## src/rtl/shift_unit_seq.sv

```systemverilog
// Sequential one-bit-per-cycle shifter (SLL/SRL/SRA, optional ROL) with an IDLE/SHIFT/DONE FSM.
// Define SHIFT_ROTATE_EN to make mode 11 rotate left; otherwise mode 11 acts as SLL.
module shift_unit_seq #(
  parameter int WIDTH = 16,
  parameter int SHW   = $clog2(WIDTH)
) (
  input  logic             clk,
  input  logic             reset,
  input  logic             start,
  input  logic [WIDTH-1:0] A,
  input  logic [SHW-1:0]   shamt,
  input  logic [1:0]       mode,
  output logic [WIDTH-1:0] S,
  output logic             busy,
  output logic             done,
  output logic [1:0]       dbg_state
);

  // Handshake: start is only looked at in IDLE; the accepting edge captures A/shamt/mode,
  // busy stays high until the DONE cycle ends, and done pulses exactly once per accepted start.
  typedef enum logic [1:0] {
    IDLE  = 2'd0,
    SHIFT = 2'd1,
    DONE  = 2'd2
  } state_e;

  state_e           state_q;
  logic [WIDTH-1:0] s_q;
  logic [WIDTH-1:0] s_shift_d;
  logic [SHW-1:0]   count_q;
  logic [1:0]       op_q;
  logic             busy_q;
  logic             done_q;

  always_comb begin
    s_shift_d = {s_q[WIDTH-2:0], 1'b0};
    case (op_q)
      2'b01:   s_shift_d = {1'b0, s_q[WIDTH-1:1]};
      2'b10:   s_shift_d = {s_q[WIDTH-1], s_q[WIDTH-1:1]};
`ifdef SHIFT_ROTATE_EN
      2'b11:   s_shift_d = {s_q[WIDTH-2:0], s_q[WIDTH-1]};
`endif
      default: ;
    endcase
  end

  always_ff @(posedge clk or negedge reset) begin
    if (!reset) begin
      state_q <= IDLE;
      s_q     <= '0;
      count_q <= '0;
      op_q    <= 2'b00;
      busy_q  <= 1'b0;
      done_q  <= 1'b0;
    end else begin
      done_q <= 1'b0;
      case (state_q)
        IDLE: begin
          if (start) begin
            s_q     <= A;
            count_q <= shamt;
            op_q    <= mode;
            busy_q  <= 1'b1;
            if (shamt != '0) begin
              state_q <= SHIFT;
            end else begin
              state_q <= DONE;
              done_q  <= 1'b1;
            end
          end
        end
        SHIFT: begin
          s_q     <= s_shift_d;
          count_q <= count_q - 1'b1;
          if (count_q == SHW'(1)) begin
            state_q <= DONE;
            done_q  <= 1'b1;
          end
        end
        DONE: begin
          state_q <= IDLE;
          busy_q  <= 1'b0;
        end
        default: begin
          state_q <= IDLE;
          busy_q  <= 1'b0;
        end
      endcase
    end
  end

  assign S         = s_q;
  assign busy      = busy_q;
  assign done      = done_q;
  assign dbg_state = state_q;

endmodule
```

## config.mk

```make
export PLATFORM = ihp-sg13g2
export DESIGN_NAME = shift_unit_seq
export DESIGN_NICKNAME = d
export VERILOG_FILES = /design/src/rtl/shift_unit_seq.sv
export SDC_FILE = /design/constraint.sdc
export NUM_CORES = 1
export LEC_CHECK = 0
export BUFFER_PORTS_ARGS = -buffer_cell sg13g2_buf_2
export CORE_MARGIN = 22
export CORE_UTILIZATION = 40
export DETAILED_ROUTE_END_ITERATION = 7
export PLACE_DENSITY = 0.62
export REMOVE_ABC_BUFFERS = 1
export SYNTH_ARGS = -nofsm -noshare
export SYNTH_HDL_FRONTEND = slang
export SYNTH_SLANG_ARGS = --single-unit
```

## constraint.sdc

```tcl
create_clock -name clk -period 2 [get_ports clk]
set_input_delay 0.4 -clock clk [delete_from_list [all_inputs] [get_ports clk]]
set_output_delay 0.4 -clock clk [all_outputs]
set_load 0.005 [all_outputs]
```

; ---- Word level (Yosys, flattened, before mapping)
; Cells that the tools add are included.
[word_totals]
ff_bits = 26
output_inout_bits = 20
[op_classes]
bitwise_logic = 1
n_reduce_logical = 8
n_eq_ne = 7
mux = 15
addsub = 1
[op_table]
columns = cell, n
row1 = $pmux W16 S2, 2
row2 = $mux W16, 1
row3 = $pmux W4 S2, 1
row4 = $reduce_and A2 Y1, 4
row5 = $mux W2, 3
row6 = $ne A2 B2 Y1 const B, 3
row7 = $eq A2 B1 Y1 const B, 2
row8 = $eq A4 B1 Y1 const B, 1
row9 = $mux W1, 4
row10 = $mux W4, 1
row11 = $pmux W1 S2, 2
row12 = $pmux W2 S2, 1
row13 = $reduce_bool A4 Y1, 1
row14 = $sub A4 B1 Y4 const B, 1
row15 = $reduce_and A3 Y1, 1
row16 = $eq A2 B2 Y1 const B, 1
row17 = $logic_not A2 Y1, 1
row18 = $reduce_bool A2 Y1, 1
row19 = $not A1 Y1, 1

; ---- Depth between registers and ports, before layout
; Gate-level depths: netlist of the first run.
[depth]
word_depth = 4
mapped_depth = 6
depth_no_buf = 4

; ---- Worst setup path before layout of the first run
; OpenSTA, ideal clock, no wires.
[synth_path]
path_kind = input to register
from = input start
to = register s_q[15], in the netlist S[15]
cell_stages = 4
slack_ps = 949
n_path_buf = 1
arrival_ps = 929
path_cell_list = buf_1 -> o21ai_1 -> nand2b_1 -> mux2_1
[synth_between]
elab_chain_len = 2
[synth_rtl]
columns = item, line_no
row1 = "start, declared", 9  ; input logic start,
row2 = $ne A2 B2 Y1 (no source line), n/a
row3 = $reduce_and A3 Y1 (no source line), n/a
row4 = "end signal, assigned", 73  ; s_q <= s_shift_d;
row5 = "end, declared", 28  ; logic [WIDTH-1:0] s_q;
; Every way passes these cells.
; A chain may end at the register's enable or synchronous reset.

; ---- Worst setup path after layout of the first run
[layout_path]
from = register state_q[0], in the netlist dbg_state[0]
to = register s_q[10], in the netlist S[10]
[layout_between]
elab_chain_len = 3
[layout_rtl]
columns = item, line_no
row1 = "start, declared", 27  ; state_e state_q;
row2 = "start signal, assigned", 49  ; state_q <= IDLE;
row3 = "start signal, assigned", 65  ; state_q <= SHIFT;
row4 = "start signal, assigned", 67  ; state_q <= DONE;
row5 = $eq A2 B1 Y1 or $logic_not A2 Y1 (tied branches), 57  ; case (state_q)
row6 = $reduce_bool A2 Y1 (no source line) or $ne A2 B2 Y1 (tied branches), n/a
row7 = $reduce_and A2 Y1 (no source line), n/a
; Several ways; a longest one is shown, not always the timed one.

==> results.py, run 1 <==
metrics = {
    "layout": {
        "final_cells": 236,
        "post_route_cells_drive_above_1_share_pct": 28.0,
        "fill_cells": 449,
        "num_antenna_cells": 0,
        "syn_to_final_growth_pct": 15.5,
        "post-route-util_pct": 47.3,
        "fin_nets": 261,
    },
    "detailed_routing": {
        "firstDrtPassIters": 4,
        "drt_wl_total_mm": 6.22,
        "wl_metal3_mm": 2.80,
        "metal4_length_um": 32,
        "drtIter0Drc": 55,
        "ant_nets": 0,
        "vias_per_cell": 5.96,
        "num_vias": 1406,
        "post_drt_wl_per_cell_um": 26.4,
        "drt-metal2-wl_mm": 3.39,
        "drcViolationCount": 0,
    },
    "yosys": {
        "syn_area_per_cell_um2": 16.2,
        "synth_area_um2": 2900,
        "synth-seq-cells": 26,
        "yosysWarnings": 1,
        "synthMuxAreaShare_pct": 11.1,
        "synth_simple_gate_area_share_pct": 16.8,
        "synth_comb_area_leader": "compound AO/OA/AOI/OAI gates",
        "synth-compound-area-share_pct": 18.0,
        "synth_xor_area_share_pct": 0.501,
        "synth.yosys.seq_area_share_pct": 44.0,
        "synthCells": 179,
        "synth.distinct_cells": 28,
    },
    "global_route": {
        "grt_max_degree": 9,
        "grt_pass1_wl_mm": 9.70,
        "grt.total_usage_pct": 5.33,
        "grt_pass1_vias": 1517,
        "antenna_found_initial": 0,
        "grt_overflow": 0,
    },
    "clock_tree": {
        "cts_resized": 0,
        "clockRootBuffer": "buf_4",
        "cts_max_level": 2,
        "postCtsSetupRepairBufs": 0,
        "cts_tree": "done",
        "numCtsBuffers": 5,
        "holdBufCountCts": 0,
        "clock_latency_ns": 0.19,
        "cts_sinks": 26,
        "clk_pin_slew_ns": 0.05,
        "clock_path_buffers": 2,
    },
    "power": {
        "switchingPower_w": 0.000711,
        "seq_power_share_pct": 49.3,
        "pwr_density_cell_nw_per_um2": 711,
        "power.internal_w": 0.00167,
        "switching_share_pct": 29.9,
        "clkPwrFrac_pct": 8.8,
        "vdd_drop_max_mv": 9.67,
        "power.leakage_nw": 245,
        "power.total_w": 0.00238,
        "p_comb_share_pct": 41.8,
    },
    "sta": {
        "finalClockSkew_ns": 0.00376,
        "slew_headroom_pct": 89.3,
        "fin_crit_sh_pct": 61.0,
        "hold_viol": 0,
        "finalSetupTns_ns": 0,
        "max_freq_mhz": 820,
        "grt_setup_unrepaired": "false",
        "fanout_violations": 0,
        "worst_pin_slew_ns": 0.269,
        "maxSlewViolCount": 0,
        "setup_violations": 0,
        "layout_min_cycle_time_ns": 1.22,
    },
    "die": {
        "die_w_um": 129,
        "ioPinCount": 45,
        "die_h_um": 129,
        "rows": 22,
        "core_area_um2": 7070,
        "dieArea_um2": 16700,
        "initial_core_util_pct": 41.0,
        "taps": 0,
    },
    "status": {
        "outcome": "complete, no violations",
    },
    "flow_run": {
        "max-cap-violations": 0,
    },
    "placed_design": {
        "place.gp.congestion": 0.492,
        "dp_hpwl_mm": 4.87,
        "portBuffers": 44,
        "place_inst": 229,
    },
    "critical_path": {
        "path_class": "flip-flop to flip-flop",
        "slowest_delay_ns": 0.26,
        "cp-start-kind": "flip-flop",
        "crit_arrival_ns": 1.27,
        "crit_path_end_kind": "flip-flop",
        "required_ns": 2.05,
        "path_cells": "buf_1 -> inv_2 -> buf_1 -> buf_1 -> a221oi_1",
        "worstPathMaxFanout": 8,
        "ff2ff_path_depth": 5,
        "critPathMostFrequentCell": "buf_1",
        "crit_slowest_cell": "dfrbpq_1",
    },
    "worst_hold_path": {
        "hold_path.class": "flip-flop to flip-flop",
        "holdPathStages": 2,
    },
}
## state kept, by name (all words and copies together) (netlist names)
signal / cells
op_q: 2
busy: 1
done: 1
S: 16
count_q: 4
dbg_state: 2
## placed cells by master, fill, tap and decap left out, drive strengths merged
| cell | n |
|---|---|
| dfrbpq | 26 |
| nand2b | 6 |
| mux2 | 17 |
| or2 | 16 |
| o21ai | 24 |
| a21o | 1 |
| nor4 | 1 |
| a221oi | 16 |
| and2 | 2 |
| inv | 22 |
| a21oi | 3 |
| nor2 | 19 |
| nand3b | 1 |
| nor3 | 4 |
| nand2 | 4 |
| nand3 | 1 |
| xnor2 | 1 |
| nor2b | 2 |
| a22oi | 3 |
| buf | 67 |
## cell type report
class                      instances  area [um2]  share of cell area [%]
multi-input combinational        121        1340                    40.2
sequential                        26        1270                    38.1
clock buffer                       5        72.6                    2.17
inverter                          20         111                    3.31
clock inverter                     2        10.9                   0.326
timing repair buffer              62         532                    15.9
## power by group through the flow
stage	clock network, W	logic (W)	registers, W
final	0.000210	0.000994	0.00117
after global routing	0.000240	0.00110	0.00120
after CTS	0.000216	0.00100	0.00118
after detailed placement	0	0.000995	0.00119
after global placement	0	0.000989	0.00118
after floorplan	0	0.000690	0.00116
## per-layer routing
metal   track usage [%]  vias to the layer above  part of all wire, %
Metal5                0                        -                    0
Metal4                0                        0                 0.51
Metal3             8.37                        4                   45
Metal2             13.6                      650                   55
Metal1                -                      752                    -
## final timing paths
| kind | from | endpoint | slack (ns) |
|---|---|---|---|
| min reg2reg | busy | busy | 0.31 |
| max reg2reg | dbg_state[0] | S[10] | 0.78 |
| min in group asynchronous | reset | count_q[0] | 0.44 |
| max in group asynchronous | reset | S[6] | 1.11 |
| max | dbg_state[0] | S[10] | 0.78 |
| min | busy | busy | 0.31 |
## cells in the mapped netlist
cell type	n	area, um2
dfrbpq_1	26	1270
o21ai_1	24	218
inv_1	19	103
nor2_1	19	138
a221oi_1	16	232
mux2_1	10	181
or2_1	8	72.6
or2_2	8	87.1
mux2_2	7	140
nand2b_1	6	54.4
buf_1	4	29.0
nand2_1	4	29.0
nor3_1	4	36.3
a21oi_1	3	27.2
a22oi_1	3	32.5
buf_8	3	70.8
and2_1	2	18.1
buf_4	2	29.0
nor2b_1	2	18.1
a21o_1	1	12.7
buf_2	1	9.07
dlygate4sd1_1	1	14.5
dlygate4sd2_1	1	14.5
inv_2	1	7.26
nand3_1	1	9.07
nand3b_1	1	12.7
nor4_1	1	10.9
xnor2_1	1	14.5
## stage by stage
step	setup WS [ns]	hold WS (ns)	area (um2)
after floorplan	0.765	0.280	2730
after detailed placement	0.686	0.294	3260
after global placement	0.733	0.293	3260
final	0.781	0.307	3340
after global routing	0.687	0.332	3340
after CTS	0.784	0.309	3340
## logic make-up after synthesis
logic type             count (synthesis)
XOR/XNOR                               1
buffers and inverters                 32
flip-flops                            26
multiplexers                          17
AO/OA/AOI/OAI                         47
AND/OR/NAND/NOR                       56
## critical path: cells and delay by family (launching register included)
kind / cells / cell delay (ns)
buffers and inverters: 4 / 0.62
flip-flops: 1 / 0.26
AO/OA/AOI/OAI: 1 / 0.19
Note: power is estimated with default switching activity, not from simulation.
==> run 2: changes to the inputs <==
- ABC_AREA: unset -> 1
- clock period: 2 -> 1.2 ns (I/O delays scaled with it)
==> results.py, run 2 <==
metrics = {
    "sta": {
        "grt_setup_unrepaired": "false",
        "finalClockSkew_ns": 0.00328,
        "fin_crit_sh_pct": 80.9,
        "slew_headroom_pct": 89.9,
        "setup_violations": 0,
        "max_freq_mhz": 1030,
        "layout_min_cycle_time_ns": 0.971,
        "maxSlewViolCount": 0,
        "worst_pin_slew_ns": 0.254,
        "finalSetupTns_ns": 0,
        "hold_viol": 0,
        "fanout_violations": 0,
        "hold_ws_ns": 0.201,
    },
    "yosys": {
        "synth.distinct_cells": 23,
        "synth_top_area_cell": "dfrbpq_1",
        "synth_top_area_share_pct": 45.8,
        "synth_area_leaders": "dfrbpq_1 46%, nand3_1 11%, a21oi_1 6.8%",
        "syn_area_per_cell_um2": 14.1,
        "ys.flop_type": "dfrbpq_1",
        "yosysWarnings": 1,
        "synth-seq-cells": 26,
        "ys_top_cells_by_count": "33 x nand3_1, 26 x dfrbpq_1, 26 x nand2_1",
        "synthCells": 197,
        "synth_area_um2": 2780,
        "synth_most_common_cell": "nand3_1",
        "synth.yosys.seq_area_share_pct": 45.8,
    },
    "detailed_routing": {
        "firstDrtPassIters": 4,
        "drt_wl_total_mm": 6.05,
        "drcViolationCount": 0,
        "vias_per_cell": 5.62,
        "ant_nets": 0,
        "drtIter0Drc": 56,
        "post_drt_wl_per_cell_um": 23.5,
        "num_vias": 1444,
    },
    "clock_tree": {
        "cts_tree": "done",
        "clk_pin_slew_ns": 0.05,
        "holdBufCountCts": 0,
        "clock_latency_ns": 0.20,
        "cts_max_level": 2,
        "numCtsBuffers": 5,
        "postCtsSetupRepairBufs": 0,
        "clockRootBuffer": "buf_4",
        "cts_sinks": 26,
        "clock_path_buffers": 2,
        "cts_resized": 0,
    },
    "die": {
        "rows": 21,
        "core_area_um2": 6590,
        "taps": 0,
        "dieArea_um2": 16200,
        "ioPinCount": 45,
        "die_w_um": 127,
        "die_h_um": 127,
        "initial_core_util_pct": 42.2,
    },
    "critical_path": {
        "ff2ff_path_depth": 5,
        "rrSetupSlack_ns": 0.23,
        "worstPathMaxFanout": 8,
        "cp-start-kind": "flip-flop",
        "crit_arrival_ns": 1.04,
        "path_class": "flip-flop to flip-flop",
        "worstReg2RegEnd": "S[0]",
        "crit_end": "S[0]",
        "startpoint": "dbg_state[0]",
        "r2r-start": "dbg_state[0]",
        "crit_path_end_kind": "flip-flop",
        "required_ns": 1.27,
    },
    "global_route": {
        "grt_pass1_wl_mm": 9.60,
        "grt.total_usage_pct": 5.31,
        "antenna_found_initial": 0,
        "grt_max_degree": 9,
        "grt_pass1_vias": 1601,
        "grt_overflow": 0,
    },
    "power": {
        "vdd_drop_max_mv": 15.3,
        "power.leakage_nw": 217,
        "pwr_density_cell_nw_per_um2": 1260,
    },
    "layout": {
        "post-route-util_pct": 50.1,
        "final_common_cell": "buf_2",
        "final_cell_mix": "47 x buf_2, 33 x nand3_1, 26 x dfrbpq_1, 26 x nand2_1, 24 x inv_1",
        "final_cells": 257,
        "syn_to_final_growth_pct": 18.8,
        "largest_reg_flops": 16,
        "fill_cells": 415,
        "num_antenna_cells": 0,
        "final_area_um2": 3300,
        "post_route_cells_drive_above_1_share_pct": 29.6,
        "fin_nets": 282,
    },
    "placed_design": {
        "place.gp.congestion": 0.526,
        "portBuffers": 44,
        "post_dp_cell_area_um2": 3220,
        "place_inst": 250,
        "dp_hpwl_mm": 4.87,
    },
    "worst_hold_path": {
        "hold_path.class": "input port to flip-flop",
    },
    "flow_run": {
        "max-cap-violations": 0,
    },
    "status": {
        "outcome": "complete, no violations",
    },
}
## run 2: worst max-delay path: stages, from the launching register on
cell and delay [ns]:
dfrbpq_1 0.25, inv_2 0.07, nor2_2 0.14, buf_2 0.16, nand4_1 0.13, a22oi_1 0.09
## run 2: report_power, final
group | total, W | switching [W] | internal (W)
Combinational | 0.00180 | 0.00104 | 0.000765
Sequential | 0.00199 | 0.000213 | 0.00178
Clock | 0.000361 | 0.000201 | 0.000160
Total | 0.00416 | 0.00145 | 0.00271
## run 2: how the worst min path moves through the flow
stage                    start    endpoint  depth (start not counted)
floorplan           count_q[2]  count_q[2]                          2
global placement         S[15]       S[15]                          2
detailed placement  count_q[2]  count_q[2]                          2
CTS                    mode[1]     op_q[1]                          3
global route           mode[0]     op_q[0]                          3
finish                 mode[1]     op_q[1]                          3
## run 2: final cells by class
type	instances	area (um2)	share of cell area, %
sequential	26	1270	38.6
multi-input combinational	136	1260	38.0
timing repair buffer	62	543	16.4
inverter	26	149	4.50
clock buffer	5	72.6	2.20
clock inverter	2	10.9	0.329
## run 2: kinds of logic (layout without fill, tap and decap cells)
| logic type | count (synthesis) | count (layout) | synth area share, % |
|---|---|---|---|
| buf+inv | 35 | 95 | 9.07 |
| simple gates | 89 | 89 | 26.9 |
| xor+xnor | 1 | 1 | 0.522 |
| flops | 26 | 26 | 45.8 |
| compound gates | 46 | 46 | 17.7 |
## run 2: per-layer routing
layer / up-vias / global-route usage [%] / routed length [um]
Metal5: - / 0 / 0
Metal4: 0 / 0 / 132
Metal3: 28 / 9.03 / 2840
Metal2: 628 / 12.6 / 3080
Metal1: 788 / - / -
## run 2: through the flow
stage | worst slack (ns) | power (W)
global route | 0.118 | 0.00449
CTS | 0.228 | 0.00420
global placement | 0.215 | 0.00381
floorplan | -0.259 | 0.00314
detailed placement | 0.199 | 0.00383
finish | 0.229 | 0.00416
==> run 3: changes to the inputs <==
- PLACE_DENSITY: 0.62 -> 0.65
- clock period: 1.2 -> 0.87 ns (I/O delays scaled with it)
==> results.py, run 3 (same netlist as run 2, synthesis figures left out) <==
metrics = {
    "detailed_routing": {
        "vias_per_cell": 5.52,
        "drt_wl_total_mm": 6.12,
        "drtIter0Drc": 96,
        "drcViolationCount": 0,
        "num_vias": 1502,
        "ant_nets": 0,
        "firstDrtPassIters": 4,
        "post_drt_wl_per_cell_um": 22.5,
    },
    "clock_tree": {
        "cts_sinks": 26,
        "numCtsBuffers": 5,
        "clk_pin_slew_ns": 0.05,
        "clock_latency_ns": 0.19,
        "clock_path_buffers": 2,
        "cts_tree": "done",
        "cts_max_level": 2,
        "holdBufCountCts": 0,
        "clockRootBuffer": "buf_4",
    },
    "layout": {
        "post_route_cells_drive_above_1_share_pct": 35.7,
        "fin_nets": 297,
        "seq_area_um2": 1280,
        "final_cell_mix": "52 x buf_2, 33 x nand3_1, 26 x nand2_1",
        "final_common_cell": "buf_2",
        "num_antenna_cells": 0,
        "multi_input_area_um2": 1270,
        "syn_to_final_growth_pct": 28.5,
        "largest_reg_flops": 16,
        "fill_cells": 395,
    },
    "placed_design": {
        "dp_slack_ns": -0.0383,
        "dp_hpwl_mm": 4.89,
        "portBuffers": 44,
        "place.gp.congestion": 0.504,
    },
    "sta": {
        "fin_ws_ns": 0.0343,
        "worst_pin_slew_ns": 0.229,
        "fin_crit_sh_pct": 96.1,
        "max_freq_mhz": 1200,
        "finalSetupTns_ns": 0,
        "grt_setup_unrepaired": "true",
        "finalClockSkew_ns": 0.00429,
        "hold_viol": 0,
        "fanout_violations": 0,
        "slew_headroom_pct": 90.9,
        "setup_violations": 0,
        "maxSlewViolCount": 0,
        "layout_min_cycle_time_ns": 0.836,
    },
    "power": {
        "pwr_density_cell_nw_per_um2": 1740,
        "vdd_drop_max_mv": 16.0,
        "power.leakage_nw": 209,
    },
    "die": {
        "die_h_um": 127,
        "core_area_um2": 6590,
        "initial_core_util_pct": 42.2,
        "die_w_um": 127,
        "rows": 21,
        "dieArea_um2": 16200,
        "taps": 0,
        "ioPinCount": 45,
    },
    "critical_path": {
        "required_ns": 0.94,
        "path_class": "flip-flop to flip-flop",
        "crit_path_end_kind": "flip-flop",
        "cp-start-kind": "flip-flop",
        "worstPathMaxFanout": 8,
        "crit_arrival_ns": 0.90,
    },
    "status": {
        "outcome": "complete, no violations",
    },
    "worst_hold_path": {
        "hold_path.class": "input port to flip-flop",
    },
    "global_route": {
        "grt.total_usage_pct": 5.18,
        "grt_pass1_wl_mm": 9.37,
        "grt_overflow": 0,
        "grt_max_degree": 9,
        "antenna_found_initial": 0,
        "grt_pass1_vias": 1523,
    },
    "flow_run": {
        "max-cap-violations": 0,
    },
}
## run 3: routing by layer
metal   vias to the layer above  wire [um]  track usage [%]
Metal1                      822          -                -
Metal2                      651       3100             12.5
Metal3                       29       2840             8.68
Metal4                        0        180                0
Metal5                        -          0                0
## run 3: timing repair
item                                    in CTS  in global routing
endpoints found under the setup margin      13                 16
gates resized for setup                      4                 13
setup buffers                                0                  7
pin swaps                                    0                 10
gates cloned                                 0                  0
## run 3: report_power, final
group	internal, W	switching, W	total, W
combinational	0.00144	0.00154	0.00297
sequential	0.00247	0.000300	0.00277
clock	0.000219	0.000250	0.000469
total	0.00412	0.00209	0.00621
## run 3: worst max-delay path: stages (launching register included)
cell and delay, ns:
dfrbpq_2 0.21, buf_2 0.08, nor2_2 0.08, buf_8 0.10, buf_16 0.07, nand3_1 0.08, a21oi_1 0.10
## run 3: path summary, 6_finish.rpt
path / cells past startpoint / slack [ns] / from / to
hold / removal: 3 / 0.14 / mode[1] / op_q[1]
setup / recovery: 6 / 0.03 / dbg_state[1] / S[5]
min in group asynchronous: 1 / 0.20 / reset / count_q[2]
setup reg to reg: 6 / 0.03 / dbg_state[1] / S[5]
max in group asynchronous: 2 / 0.37 / reset / S[13]
hold reg to reg: 2 / 0.31 / S[15] / S[15]
## run 3: cell type report
cell class | instances | share of cell area, %
Sequential cell | 26 | 35.8
Clock buffer | 5 | 2.03
Multi-Input combinational cell | 136 | 35.6
Clock inverter | 2 | 0.305
Timing Repair Buffer | 77 | 22.0
Inverter | 26 | 4.31
## run 3: through the flow
stage,area (um2),power (W),util [%],instances,hold slack [ns]
after floorplan,2680,0.00434,-,188,0.271
after global placement,3350,0.00548,50.8,258,0.295
after detailed placement,3350,0.00553,50.8,258,0.305
after CTS,3440,0.00602,52.2,265,0.134
after global routing,3570,0.00666,54.2,272,0.134
final,3570,0.00621,54.2,272,0.143
